**src/rtl/port_bus_target_pkg.sv**
```systemverilog
// Shared definitions for the Tiny DSP port bus responder: state encodings
// and default widths that follow the core's data and port fields.
package port_bus_target_pkg;

  localparam int DEF_DATA_W = 16;
  localparam int DEF_ADDR_W = 3;

  typedef enum logic [2:0] {
    T_IDLE  = 3'd0,
    T_ADDR  = 3'd1,
    T_READ  = 3'd2,
    T_WRITE = 3'd3,
    T_WHOLD = 3'd4,
    T_WAIT  = 3'd5
  } state_e;

endpackage

```
**src/rtl/port_bus_target_if.sv**
```systemverilog
// Port bus strobes, address and data shared by the core-side master and
// the peripheral-side target.
interface port_bus_target_if #(
  parameter int DATA_W = 16,
  parameter int ADDR_W = 3
);

  logic              as;
  logic              read;
  logic              write;
  logic              write_h;
  logic [ADDR_W-1:0] address;
  logic [DATA_W-1:0] bus_wdata;
  logic [DATA_W-1:0] bus_rdata;

  modport master (
    output as, read, write, write_h, address, bus_wdata,
    input  bus_rdata
  );

  modport slave (
    input  as, read, write, write_h, address, bus_wdata,
    output bus_rdata
  );

endinterface

```
**src/rtl/port_bus_target_regs.sv**
```systemverilog
// Port register bank with read-only masking and the read source mux;
// read-only ports never store data and read back their peripheral input.
module port_bus_target_regs
  import port_bus_target_pkg::*;
#(
  parameter int                   DATA_W    = DEF_DATA_W,
  parameter int                   ADDR_W    = DEF_ADDR_W,
  parameter int                   NUM_PORTS = 8,
  parameter logic [NUM_PORTS-1:0] RO_MASK   = '0
) (
  input  logic                          clk,
  input  logic                          reset,
  input  logic                          we_i,
  input  logic [ADDR_W-1:0]             wr_idx_i,
  input  logic [DATA_W-1:0]             wr_data_i,
  input  logic [ADDR_W-1:0]             rd_idx_i,
  input  logic [NUM_PORTS*DATA_W-1:0]   port_in_i,
  output logic [NUM_PORTS*DATA_W-1:0]   port_out_o,
  output logic [DATA_W-1:0]             rd_data_o,
  output logic                          writable_o
);

  logic [NUM_PORTS*DATA_W-1:0] regs_q;

  // Unmapped indices match no port, so they read as zero and are never writable.
  always_comb begin
    rd_data_o  = '0;
    writable_o = 1'b0;
    for (int i = 0; i < NUM_PORTS; i++) begin
      if (int'(rd_idx_i) == i)
        rd_data_o = RO_MASK[i] ? port_in_i[i*DATA_W +: DATA_W] : regs_q[i*DATA_W +: DATA_W];
      if (int'(wr_idx_i) == i)
        writable_o = !RO_MASK[i];
    end
  end

  always_ff @(posedge clk or posedge reset) begin
    if (reset) begin
      regs_q <= '0;
    end else begin
      for (int i = 0; i < NUM_PORTS; i++) begin
        if (we_i && !RO_MASK[i] && int'(wr_idx_i) == i)
          regs_q[i*DATA_W +: DATA_W] <= wr_data_i;
      end
    end
  end

  assign port_out_o = regs_q;

endmodule

```
**src/rtl/port_bus_target.sv**
```systemverilog
// Responder end of the Tiny DSP port bus: decodes the strobe sequence,
// returns read data and commits writes into the port register bank.
module port_bus_target
  import port_bus_target_pkg::*;
#(
  parameter int                   DATA_W    = DEF_DATA_W,
  parameter int                   ADDR_W    = DEF_ADDR_W,
  parameter int                   NUM_PORTS = 8,
  parameter logic [NUM_PORTS-1:0] RO_MASK   = '0
) (
  input  logic                        clk,
  input  logic                        reset,
  port_bus_target_if.slave            bus,
  input  logic [NUM_PORTS*DATA_W-1:0] port_in,
  output logic [NUM_PORTS*DATA_W-1:0] port_out,
  output logic [NUM_PORTS-1:0]        wr_pulse,
  output logic [NUM_PORTS-1:0]        rd_pulse,
  input  logic                        clr_err,
  output logic                        proto_err
);

  state_e                state_q;
  logic [ADDR_W-1:0]     addr_q;
  logic [DATA_W-1:0]     rdata_q;
  logic [NUM_PORTS-1:0]  wr_pulse_q;
  logic [NUM_PORTS-1:0]  rd_pulse_q;
  logic                  err_q;

  logic                  commit_d;
  logic                  err_set_d;
  logic                  addr_mapped;
  logic                  writable;
  logic [DATA_W-1:0]     src_data;
  logic [NUM_PORTS-1:0]  addr_onehot;

  assign addr_mapped = int'(bus.address) < NUM_PORTS;
  assign addr_onehot = NUM_PORTS'(1) << addr_q;
  assign commit_d    = (state_q == T_WRITE) && !bus.write && bus.write_h;

  always_comb begin
    err_set_d = 1'b0;
    case (state_q)
      T_IDLE:  err_set_d = bus.as ? !addr_mapped : (bus.read | bus.write);
      T_ADDR:  err_set_d = bus.read & bus.write;
      T_WRITE: err_set_d = !bus.write_h;
      default: err_set_d = 1'b0;
    endcase
  end

  port_bus_target_regs #(
    .DATA_W    (DATA_W),
    .ADDR_W    (ADDR_W),
    .NUM_PORTS (NUM_PORTS),
    .RO_MASK   (RO_MASK)
  ) u_regs (
    .clk        (clk),
    .reset      (reset),
    .we_i       (commit_d),
    .wr_idx_i   (addr_q),
    .wr_data_i  (bus.bus_wdata),
    .rd_idx_i   (bus.address),
    .port_in_i  (port_in),
    .port_out_o (port_out),
    .rd_data_o  (src_data),
    .writable_o (writable)
  );

  // Read data is captured at the address strobe so it is ready one cycle later.
  always_ff @(posedge clk or posedge reset) begin
    if (reset) begin
      state_q    <= T_IDLE;
      addr_q     <= '0;
      rdata_q    <= '0;
      wr_pulse_q <= '0;
      rd_pulse_q <= '0;
      err_q      <= 1'b0;
    end else begin
      wr_pulse_q <= '0;
      rd_pulse_q <= '0;
      if (err_set_d)
        err_q <= 1'b1;
      else if (clr_err)
        err_q <= 1'b0;
      case (state_q)
        T_IDLE: begin
          if (bus.as) begin
            state_q <= T_ADDR;
            addr_q  <= bus.address;
            rdata_q <= src_data;
          end
        end
        T_ADDR: begin
          if (bus.read && bus.write) begin
            state_q <= T_WAIT;
          end else if (bus.read) begin
            state_q    <= T_READ;
            rd_pulse_q <= addr_onehot;
          end else if (bus.write && bus.write_h) begin
            state_q <= T_WRITE;
          end else if (!bus.as) begin
            state_q <= T_IDLE;
          end
        end
        T_READ:  state_q <= T_WAIT;
        T_WRITE: begin
          if (!bus.write_h) begin
            state_q <= T_WAIT;
          end else if (!bus.write) begin
            state_q <= T_WHOLD;
            if (writable)
              wr_pulse_q <= addr_onehot;
          end
        end
        T_WHOLD: state_q <= T_WAIT;
        T_WAIT: begin
          if (!bus.as) begin
            state_q <= T_IDLE;
            rdata_q <= '0;
          end
        end
        default: state_q <= T_IDLE;
      endcase
    end
  end

  assign bus.bus_rdata = rdata_q;
  assign wr_pulse      = wr_pulse_q;
  assign rd_pulse      = rd_pulse_q;
  assign proto_err     = err_q;

endmodule

```
**src/flat_wrapper.sv**
```systemverilog
// flat-port wrapper written by rule: the top's interface ports become plain ports
module port_bus_target_flat import port_bus_target_pkg::*;
#(
  parameter int                   DATA_W    = DEF_DATA_W,
  parameter int                   ADDR_W    = DEF_ADDR_W,
  parameter int                   NUM_PORTS = 8,
  parameter logic [NUM_PORTS-1:0] RO_MASK   = '0
)
  (clk, reset, port_in, port_out, wr_pulse, rd_pulse, clr_err, proto_err, bus_as, bus_read, bus_write, bus_write_h, bus_address, bus_bus_wdata, bus_bus_rdata);
  port_bus_target_if #(.DATA_W(DATA_W), .ADDR_W(ADDR_W)) bus_i ();
  input  logic clk;
  input  logic reset;
  input  logic [NUM_PORTS*DATA_W-1:0] port_in;
  output logic [NUM_PORTS*DATA_W-1:0] port_out;
  output logic [NUM_PORTS-1:0] wr_pulse;
  output logic [NUM_PORTS-1:0] rd_pulse;
  input  logic clr_err;
  output logic proto_err;
  input wire logic [$bits(bus_i.as)-1:0] bus_as;
  input wire logic [$bits(bus_i.read)-1:0] bus_read;
  input wire logic [$bits(bus_i.write)-1:0] bus_write;
  input wire logic [$bits(bus_i.write_h)-1:0] bus_write_h;
  input wire logic [$bits(bus_i.address)-1:0] bus_address;
  input wire logic [$bits(bus_i.bus_wdata)-1:0] bus_bus_wdata;
  output wire logic [$bits(bus_i.bus_rdata)-1:0] bus_bus_rdata;
  assign bus_i.as = bus_as;
  assign bus_i.read = bus_read;
  assign bus_i.write = bus_write;
  assign bus_i.write_h = bus_write_h;
  assign bus_i.address = bus_address;
  assign bus_i.bus_wdata = bus_bus_wdata;
  assign bus_bus_rdata = bus_i.bus_rdata;
  port_bus_target #(.DATA_W(DATA_W), .ADDR_W(ADDR_W), .NUM_PORTS(NUM_PORTS), .RO_MASK(RO_MASK)) u_core (.clk(clk), .reset(reset), .bus(bus_i), .port_in(port_in), .port_out(port_out), .wr_pulse(wr_pulse), .rd_pulse(rd_pulse), .clr_err(clr_err), .proto_err(proto_err));
endmodule
```
**config.mk**
```make
export PLATFORM = asap7
export DESIGN_NAME = port_bus_target_flat
export DESIGN_NICKNAME = d
export VERILOG_FILES = /design/src/rtl/port_bus_target_pkg.sv /design/src/rtl/port_bus_target_if.sv /design/src/rtl/port_bus_target_regs.sv /design/src/rtl/port_bus_target.sv /design/src/flat_wrapper.sv
export SDC_FILE = /design/constraint.sdc
export NUM_CORES = 1
export LEC_CHECK = 0
export ABC_AREA = 1
export BUFFER_PORTS_ARGS = -buffer_cell BUFx4_ASAP7_75t_R
export CAP_MARGIN = 20
export CORE_ASPECT_RATIO = 1.25
export CORE_MARGIN = 1
export CORE_UTILIZATION = 30
export CORNER = TC
export DETAILED_ROUTE_END_ITERATION = 8
export SLEW_MARGIN = 20
export SYNTH_ARGS = -nofsm -noshare
export SYNTH_HDL_FRONTEND = slang
export SYNTH_SLANG_ARGS = --single-unit
```
**constraint.sdc**
```tcl
# times in ps, capacitances in fF
create_clock -name clk -period 640 [get_ports clk]
set_input_delay 96 -clock clk [delete_from_list [all_inputs] [get_ports clk]]
set_output_delay 96 -clock clk [all_outputs]
set_load 10 [all_outputs]
```
==> Word level (Yosys, flattened, before mapping) <==
Cells that the tools add are included.
{ "classes": {"eq_ne": 22, "shifts": 1, "n_mux": 38, "n_bitwise": 2, "n_reduce_logical": 23} }
{ "ops": {"columns": ["cell", "count"], "rows": [
  ["$mux W16", 10],
  ["$mux W8", 7],
  ["$pmux W16 S2", 1],
  ["$eq A3 B3 Y1 const B", 10],
  ["$mux W3", 7],
  ["$eq A3 B2 Y1 const B", 6],
  ["$pmux W3 S5", 1],
  ["$logic_and A1 B1 Y1", 12],
  ["$mux W1", 11],
  ["$eq A3 B1 Y1 const B", 3],
  ["$logic_not A3 Y1", 3],
  ["$shl A1 B3 Y8 const A", 1],
  ["$ne A2 B2 Y1 const B", 2],
  ["$reduce_and A2 Y1", 2],
  ["$reduce_bool A2 Y1", 2],
  ["$ne A3 B3 Y1 const B", 1],
  ["$pmux W1 S3", 1],
  ["$reduce_and A3 Y1", 1],
  ["$logic_not A1 Y1", 2],
  ["$reduce_or A2 Y1", 1],
  ["$and A1 B1 Y1", 1],
  ["$or A1 B1 Y1", 1]
]} }
{ "totals": {"ff_bits": 167, "inputBits": 154, "out_inout_bits": 161, "wordCells": 100} }

==> Depth between registers and ports, before layout <==
Gate-level depths: netlist of run 1.
{ "depth": {"ltp_word": 13, "ltp_mapped": 9, "ltp_nobuf": 7} }

==> Hierarchy <==
From an unflattened synthesis of run 1, not the netlist that was laid out.
{ "unflattened": {"hier_cells": 1041, "area_unflattened_um2": 147.141} }
{ "by_module_without_submodules": {"columns": ["mod", "instances", "cells_each", "area_each_um2", "seq_area_each_um2"], "rows": [
  ["port_bus_target_regs", 1, 849, 119.060, 48.522],
  ["port_bus_target", 1, 192, 28.081, 14.784]
]} }

==> Least setup slack after synthesis of run 1 <==
OpenSTA, ideal clock, no wires.
{ "synth_path": {"path_type": "input-to-reg", "from": "input bus_address[0]", "to": "register u_core.rdata_q[13], in the netlist u_core.bus.bus_rdata[13]", "setup_time_ps": 23.4, "arrival_time_ps": 266.9, "t_required_ps": 616.6, "slack_ps": 349.7, "stages": 8, "n_path_buf": 2, "path_cell_list": "BUFx4f NOR2x2 AND2x4 BUFx3 NAND2x1 NAND2x1 NOR3x1 OAI21x1"} }
{ "synth_via": {"elab_chain_cells": 11, "elab_cells_between_ends": 18, "cone_classes": "eq/ne: 7; mux: 10; reduce/logical: 1"} }
{ "synth_lines": {"columns": ["item", "line", "text"], "rows": [
  ["from (decl)", "flat_wrapper.sv:23", "input wire logic [$bits(bus_i.address)-1:0] bus_address;"],
  ["$logic_not A3 Y1", "port_bus_target_regs.sv:30", "if (int'(rd_idx_i) == i)"],
  ["$mux W16 (7 in series)", "port_bus_target_regs.sv:30", null],
  ["$mux W16 *", "port_bus_target_regs.sv:30", null],
  ["$mux W16 *", "port_bus_target.sv:86", "if (bus.as) begin"],
  ["$pmux W16 S2 *", "port_bus_target.sv:84", "case (state_q)"],
  ["to (signal assigned)", "port_bus_target.sv:89", "rdata_q <= src_data;"],
  ["to (decl)", "port_bus_target.sv:24", "logic [DATA_W-1:0] rdata_q;"]
]} }
Every way passes the cells marked *; elsewhere a longest branch is shown, timed or not. The select of a mux whose other input is x is not followed.
A chain may end at the register's enable or synchronous reset.

==> Worst setup path after layout of run 1 <==
{ "layout_path": {"from": "register u_core.state_q[1]", "to": "register u_core.u_regs.regs_q[65], in the netlist u_core.u_regs.port_out_o[65]"} }
{ "layout_via": {"elab_chain_cells": 4} }
{ "layout_lines": {"columns": ["item", "line", "text"], "rows": [
  ["from (decl)", "port_bus_target.sv:22", "state_e state_q;"],
  ["from (signal assigned)", "port_bus_target.sv:71", "state_q <= T_IDLE;"],
  ["from (signal assigned)", "port_bus_target.sv:87", "state_q <= T_ADDR;"],
  ["from (signal assigned)", "port_bus_target.sv:94", "state_q <= T_WAIT;"],
  ["$eq A3 B2 Y1", "port_bus_target.sv:38", "assign commit_d = (state_q == T_WRITE) && !bus.write && bus.write_h;"],
  ["$logic_and A1 B1 Y1 (2 in series)", "port_bus_target.sv:38", null],
  ["$logic_and A1 B1 Y1", "port_bus_target_regs.sv:42", "if (we_i && !RO_MASK[i] && int'(wr_idx_i) == i)"],
  ["to (signal, indexed assignment)", "port_bus_target_regs.sv:43", "regs_q[i*DATA_W +: DATA_W] <= wr_data_i;"],
  ["to (decl)", "port_bus_target_regs.sv:23", "logic [NUM_PORTS*DATA_W-1:0] regs_q;"]
]} }
Every way passes these cells.

==> flow_summary.ini, run 1 <==
[outcome]
status = finished clean

[global_route]
grt_pass1_vias = 8500
grt_usage = 0.0778
grt_overflow_total = 0
grt_pass1_wl_um = 5160
grt_max_degree = 88

[clocking]
clock_path_buffers = 2
cts_tree = built
htreeDepth = 4
cts-root-buf = BUFx8
ctsHoldBuffers = 0
clk_latency_ps = 82
cts_buffers = 17
cts_resized = 0
cts_setup_buffers = 0
cts_sinks = 167
clkTransAtPathRegs_ps = 13

[detailed_routing]
detail_route.vias_per_cell = 6.16
routedWlPerCell_um = 2.33
drt-initial-drc-count = 149
dr_wl_m4_um = 295
drt-pass1-iter-count = 4
m3_length_um = 1880
routed_wl_um = 3490
ant_nets = 0
wl_m2_um = 1180
drc_errors = 0
via_count = 9230

[timing]
final-max-slew-violation-count = 0
finalCriticalPeriod_ps = 407
finalCritPeriodShare = 0.636
fin_ws_ps = 233
fmax_ghz = 2.46
hold_viol_final = 0
rsz0062_at_grt = false
worst_pin_slew_ps = 223
setup_violations = 0
clock_skew_ps = 7.56
fin_tns_setup_ps = 0
relSlewSlack = 0.302

[critical_path]
worstPathArrival_ps = 461
crit_fanout = 20
worstSetupPathType = reg -> reg
cp-startpoint = u_core.state_q[1]
end_kind = register
cp-start-kind = register
cp.required_ps = 694
r2r_start = u_core.state_q[1]

[synthesis]
synth_warnings = 1
synthCells = 979
synth_area_um2 = 141
synthDistinctLibCells = 31
ys_ff_latch = 167
syn_area_per_cell_um2 = 0.144
yosysSeqAreaShare = 0.450

[final_layout]
final_common_cell = BUFx4
layout_common_cells = BUFx4, NAND2x1, INVx1
drive_gt1_frac = 0.242
final_nets = 1464
area_growth_pct = 23.9
fin_area_um2 = 174
n_antenna_cell = 0

[worst_hold_path]
min_path_type = in -> async

[placement]
dp_slack_ps = 232
place.gp.congestion = 0.552
placed_cell_area_um2 = 167
portBuffers = 186
dpl.hpwl_um = 2690

[floorplan]
start_util = 0.303
die_h_um = 26.2
rows = 89
core_um2 = 465
ios = 315
die_w_um = 21.4
die_area_um2 = 560

[pwr]
ir_drop_uv = 2880
pwr_density_cell_mw_per_mm2 = 9050
p_leak_nw = 144

[run]
drv_cap = 0
## stage by stage
step,total power [mW],hold slack [ps],std cells,utilization
final,1.58,36.5,1499,0.376
after global placement,1.23,71.6,1467,0.359
after CTS,1.59,46.0,1497,0.374
after detailed placement,1.23,72.2,1467,0.359
after global routing,1.63,33.6,1499,0.376
after floorplan,1.04,70.6,1145,-
## critical path: stages (launching register included)
cell	delay [ps]
DFFASRHQNx1	77
INVx4	17
NAND2x2	17
NOR2x2	17
AND3x2	49
NAND2x2	82
BUFx3	67
NAND2x1	20
OAI21x1	10
## routing by layer
metal	GRT usage	part of all wire	vias up
M1	-	-	3476
M3	0.171	0.54	458
M5	0.0241	0.038	0
M6	0	0	0
M4	0.0296	0.085	119
M2	0.153	0.34	5177
M7	0	0	-
## worst paths after layout
path | end | slack [ps] | cells past startpoint
setup / recovery | u_core.u_regs.port_out_o[65] | 233 | 8
hold / removal | u_core.u_regs.port_out_o[61] | 36 | 2
setup reg to reg | u_core.u_regs.port_out_o[65] | 233 | 8
hold reg to reg | u_core.bus.bus_rdata[10] | 68 | 2
max in group asynchronous | u_core.u_regs.port_out_o[58] | 473 | 3
min in group clk | u_core.proto_err | 49 | 3
## synth_stat cells (all sizes together)
| master | number | area share |
|---|---|---|
| AOI21 | 3 | 0.0025 |
| AOI211 | 16 | 0.020 |
| INV | 226 | 0.075 |
| TIEHI | 1 | 0.00031 |
| NOR2 | 19 | 0.014 |
| NAND3 | 48 | 0.055 |
| OAI22 | 1 | 0.0010 |
| OA211 | 1 | 0.00083 |
| OA21 | 1 | 0.00072 |
| OR4 | 1 | 0.00072 |
| OAI21 | 160 | 0.13 |
| AO21 | 25 | 0.016 |
| AND2 | 5 | 0.0035 |
| NAND2 | 224 | 0.16 |
| AND3 | 13 | 0.0082 |
| OR3 | 5 | 0.0031 |
| DFFASRHQN | 167 | 0.45 |
| BUF | 47 | 0.044 |
| NOR3 | 16 | 0.018 |
## cell families (layout without fill, tap and decap cells)
kind of cell,count (synthesis),after routing,synth area share
buf+inv,273,449,0.119
simple gates,331,331,0.258
compound gates,207,207,0.173
other cells,1,167,0.000311
flops,167,167,0.450
## registers in the layout, indices dropped and copies added (netlist names)
| signal | flops |
|---|---|
| u_core.u_regs.port_out_o | 128 |
| u_core.bus.bus_rdata | 16 |
| u_core.rd_pulse | 8 |
| u_core.wr_pulse | 8 |
| u_core.addr_q | 3 |
| u_core.state_q | 3 |
| u_core.proto_err | 1 |
## final cells by class
class / instances / area, um^2
well taps: 178 / 5.19
repair buffers: 193 / 20.2
flip-flops and latches: 167 / 63.3
inverters: 226 / 10.6
multi-input cells: 538 / 60.7
tie cells: 167 / 7.30
clock buffers: 26 / 6.82
clock inverters: 4 / 0.350
fillers: 2254 / 290
## power by group
group / internal (mW) / switching [mW]
Clock: 0.225 / 0.133
Combinational: 0.249 / 0.584
Sequential: 0.348 / 0.0410
(Power assumes the default switching activity.)
==> run 2: changes to the inputs <==
- clock period: 640 -> 330 ps (I/O delays scaled with it)
==> run 2 against run 1 <==
Effect of this change:
- core utilization up 0.59 points
- non-clock buffer count rose by 25
- final area grew 1.6%
- clock power is 94% higher
- global-route usage is 0.11 points higher
- routed wire length up 1.4%
- register-to-register slack got worse by 230 ps
- sequential cell count did not move
- power increased by 94%
- combinational power increased by 94%
- hold slack worse by 30 ps
- largest cell class unchanged
- highest routed layer unchanged
==> flow_summary.ini, run 2 (same netlist as run 1, synthesis figures left out) <==
[outcome]
status = finished clean

[detailed_routing]
ant_nets = 0
dr_wl_m4_um = 251
drc_errors = 0
drt-initial-drc-count = 128
routed_wl_um = 3540
routedWlPerCell_um = 2.32
m3_length_um = 1920
via_count = 9412
wl_m2_um = 1240
drt-pass1-iter-count = 3
detail_route.vias_per_cell = 6.17

[final_layout]
layout_common_cells = BUFx4, NAND2x1, INVx1
final_nets = 1489
area_growth_pct = 25.9
drive_gt1_frac = 0.257
final_common_cell = BUFx4
n_antenna_cell = 0
largest_register_ff_count = 128
stdcell_count = 1525

[critical_path]
path_cells = INVx4, NAND2x2, NOR2x2, AND3x4, NAND2x2, BUFx6f, NAND2x1, OAI21x1
end_kind = register
slowest_stage = DFFASRHQNx1
cp.required_ps = 384
crit_path_max_incr_delay_ps = 77
critPathBufInv = 2
worstPathArrival_ps = 377
path_delay_family = simple AND/OR/NAND/NOR gates
crit_top_cell = NAND2x2
cp-start-kind = register
crit_fanout = 33
worstSetupPathType = reg -> reg

[placement]
portBuffers = 186
place.gp.congestion = 0.550
dpl.hpwl_um = 2790
place_inst = 1491

[timing]
setup_violations = 0
clock_skew_ps = 6.20
final-max-slew-violation-count = 0
fmax_ghz = 3.10
hold_viol_final = 0
worst_pin_slew_ps = 135
relSlewSlack = 0.579
finalCriticalPeriod_ps = 323
finalCritPeriodShare = 0.979
rsz0062_at_grt = false
fin_tns_setup_ps = 0

[worst_hold_path]
min_path_type = in -> async

[pwr]
p_leak_nw = 150
ir_drop_uv = 4840
pwr_density_cell_mw_per_mm2 = 17300
power.total_mw = 3.07

[global_route]
grt_usage = 0.0789
grt_overflow_total = 0
grt_pass1_vias = 8787
grt_pass1_wl_um = 5240
grt_max_degree = 52

[clocking]
cts-root-buf = BUFx8
cts_tree = built
clk_latency_ps = 82
cts_buffers = 17
clock_path_buffers = 2
cts_sinks = 167
clkTransAtPathRegs_ps = 13
htreeDepth = 4

[floorplan]
start_util = 0.303
rows = 89
die_h_um = 26.2
die_w_um = 21.4
ios = 315
core_um2 = 465
die_area_um2 = 560

[run]
drv_cap = 0
run 2: where the power goes:
group / switching (mW) / internal (mW) / leakage [nW] / total, mW
Clock: 0.255 / 0.439 / 11.0 / 0.694
Combinational: 1.14 / 0.488 / 115 / 1.62
Sequential: 0.0800 / 0.674 / 24.2 / 0.754
Total: 1.47 / 1.60 / 150 / 3.07
run 2: worst register-to-register path, stage by stage (launching register included):
cell	delay [ps]
DFFASRHQNx1	77
INVx4	17
NAND2x2	17
NOR2x2	18
AND3x4	44
NAND2x2	22
BUFx6f	30
NAND2x1	60
OAI21x1	12
run 2: routing by layer:
metal  share of wire  up-vias  track usage
M1                 -     3527            -
M2              0.35     5372        0.154
M3              0.54      406        0.177
M4             0.071      107       0.0275
M5             0.036        0       0.0236
M6                 0        0            0
M7                 0        -            0
run 2: worst paths after layout:
path	startpoint	to	slack [ps]	cells after the start
setup / recovery	u_core.state_q[1]	u_core.u_regs.port_out_o[24]	7	8
hold / removal	reset	u_core.u_regs.port_out_o[26]	7	3
setup reg to reg	u_core.state_q[1]	u_core.u_regs.port_out_o[24]	7	8
hold reg to reg	u_core.u_regs.port_out_o[115]	u_core.bus.bus_rdata[3]	65	2
max in group asynchronous	reset	u_core.u_regs.port_out_o[101]	223	4
min in group clk	bus_read	u_core.state_q[1]	7	3
run 2: area by class of cell:
class | instances | area, um^2
tap | 178 | 5.19
timing repair buffer | 218 | 22.7
clock inverter | 4 | 0.365
clock buffer | 27 | 6.91
sequential | 167 | 63.3
fill | 2310 | 287
tie | 167 | 7.30
inverter | 226 | 10.7
multi-input combinational | 538 | 60.8
run 2: through the flow:
step,hold WS [ps],cell area [um^2],utilization,setup WS (ps)
final,6.55,177,0.381,7.08
after CTS,3.30,177,0.381,13.4
after global placement,71.3,170,0.365,2.93
after global routing,3.56,177,0.381,1.04
after detailed placement,71.9,170,0.365,-1.51
after floorplan,63.1,148,-,59.2
run 2: repair_timing:
| action | in CTS | in global routing |
|---|---|---|
| pin swaps | 0 | 0 |
| hold buffers | 2 | 0 |
| gates resized for setup | 1 | 0 |
| setup endpoints to repair | 9 | 2 |
| setup buffers | 0 | 1 |
| hold endpoints to repair | 33 | 0 |
==> run 3: changes to the inputs <==
- clock period: 330 -> 300 ps (I/O delays scaled with it)
==> run 3 against run 2 <==
Effect of this change:
- critical path depth unchanged
- die area stayed put
- first-iteration DRC count fell by 33%
- setup slack better by 0.059 ps
- combinational power is 12% higher
- final area up 3.0%
- non-clock buffer count is 45 higher
- final cell count increased by 3.0%
- sequential power up 9.9%
- core utilization rose by 1.2 points
- via count grew 1.9%
- power increased by 10%
- largest power group unchanged
==> flow_summary.ini, run 3 (same netlist as run 1, synthesis figures left out) <==
[floorplan]
die_w_um = 21.4
die_area_um2 = 560
rows = 89
die_h_um = 26.2
ios = 315
start_util = 0.303
core_um2 = 465

[critical_path]
crit_path_max_incr_delay_ps = 76
crit_top_cell = NAND2x2
worstSetupPathType = reg -> reg
slowest_stage = DFFASRHQNx1
end_kind = register
worstPathArrival_ps = 348
cp-start-kind = register
cp.required_ps = 355
path_delay_family = simple AND/OR/NAND/NOR gates
crit_fanout = 13
critPathBufInv = 2
path_cells = NAND2x2, NOR2x2, AND3x4, BUFx6f, NAND2x2, BUFx6f, NAND2x2, OAI21x1

[timing]
relSlewSlack = 0.461
finalCritPeriodShare = 0.976
hold_viol_final = 0
fin_ws_ps = 7.14
setup_violations = 0
final-max-slew-violation-count = 0
worst_pin_slew_ps = 173
rsz0062_at_grt = true
clock_skew_ps = 5.92
fmax_ghz = 3.41
finalCriticalPeriod_ps = 293

[placement]
dp_slack_ps = -9.23
place.gp.congestion = 0.560
dpl.hpwl_um = 2900
portBuffers = 186

[detailed_routing]
drc_errors = 0
ant_nets = 0
m3_length_um = 1960
wl_m2_um = 1310
via_count = 9594
routed_wl_um = 3640
top_layer_used = M5
routedWlPerCell_um = 2.31
detail_route.vias_per_cell = 6.11
drt-initial-drc-count = 86
dr_wl_m4_um = 258
drt-pass1-iter-count = 3

[final_layout]
largest_register_ff_count = 128
drive_gt1_frac = 0.283
area_growth_pct = 29.7
final_common_cell = BUFx4
n_antenna_cell = 0
fillCellCount = 2329
final_core_util = 0.393
final_nets = 1534
layout_common_cells = BUFx4, INVx1, NAND2x1

[pwr]
pwr_density_cell_mw_per_mm2 = 18600
ir_drop_uv = 6260
p_leak_nw = 163

[clocking]
cts_buffers = 17
htreeDepth = 4
cts-root-buf = BUFx8
clkTransAtPathRegs_ps = 13
cts_sinks = 167
clock_path_buffers = 2
cts_tree = built
clk_latency_ps = 81

[global_route]
grt_usage = 0.0801
grt_overflow_total = 0
grt_pass1_vias = 8980
grt_max_degree = 52
grt_pass1_wl_um = 5350

[outcome]
status = finished clean

[worst_hold_path]
min_path_type = in -> async

[run]
drv_cap = 0
run 3: final cells by class:
cell class              instances  area, um^2  share of cell area
inverters                     226        10.7              0.0584
clock buffers                  24        6.44              0.0353
flip-flops and latches        167        63.3               0.347
clock inverters                 8       0.919             0.00503
multi-input cells             538        60.9               0.334
well taps                     178        5.19              0.0284
repair buffers                263        27.8               0.153
tie cells                     167        7.30              0.0400
run 3: path summary, 6_finish.rpt:
| path | from | endpoint | slack (ps) | cells past startpoint |
|---|---|---|---|---|
| setup reg to reg | u_core.state_q[2] | u_core.u_regs.port_out_o[55] | 7 | 8 |
| min in group clk | bus_read | u_core.state_q[1] | 4 | 3 |
| setup / recovery | u_core.state_q[2] | u_core.u_regs.port_out_o[55] | 7 | 8 |
| hold / removal | reset | u_core.u_regs.port_out_o[25] | 0.9 | 3 |
| hold reg to reg | u_core.u_regs.port_out_o[125] | u_core.bus.bus_rdata[13] | 66 | 2 |
| max in group asynchronous | reset | u_core.bus.bus_rdata[7] | 169 | 4 |
run 3: repair_timing:
action | 4_1_cts | 5_1_grt
pin swaps | 0 | 5
setup buffers | 0 | 31
hold buffers | 2 | 0
endpoints found under the hold margin | 32 | 0
setup endpoints to repair | 68 | 57
resized for setup | 1 | 14
run 3: per-stage QoR:
step                      instance area (um^2)  TNS (ps)  total power [mW]  hold WS, ps  instances
after floorplan                            148         0              2.21         58.6       1145
after global placement                     171     -95.3              2.64         71.4       1506
after detailed placement                   171      -209              2.65         71.8       1506
after CTS                                  179         0              3.41        0.214       1540
after global routing                       183     -45.0              3.51        0.718       1571
final                                      183         0              3.39        0.908       1571
run 3: layer usage:
layer,vias to the layer above,global-route usage
M7,-,0
M6,0,0
M5,0,0.0201
M4,105,0.0259
M3,421,0.179
M2,5450,0.163
M1,3618,-
run 3: power breakdown:
group          internal, mW  total (mW)  switching (mW)
combinational         0.551        1.81            1.26
sequential            0.741       0.829          0.0874
clock                 0.462       0.755           0.292
run 3: worst register-to-register path, stage delays in order (launching register included):
cell,delay (ps)
DFFASRHQNx1,76
NAND2x2,25
NOR2x2,18
AND3x4,40
BUFx6f,24
NAND2x2,18
BUFx6f,32
NAND2x2,26
OAI21x1,9
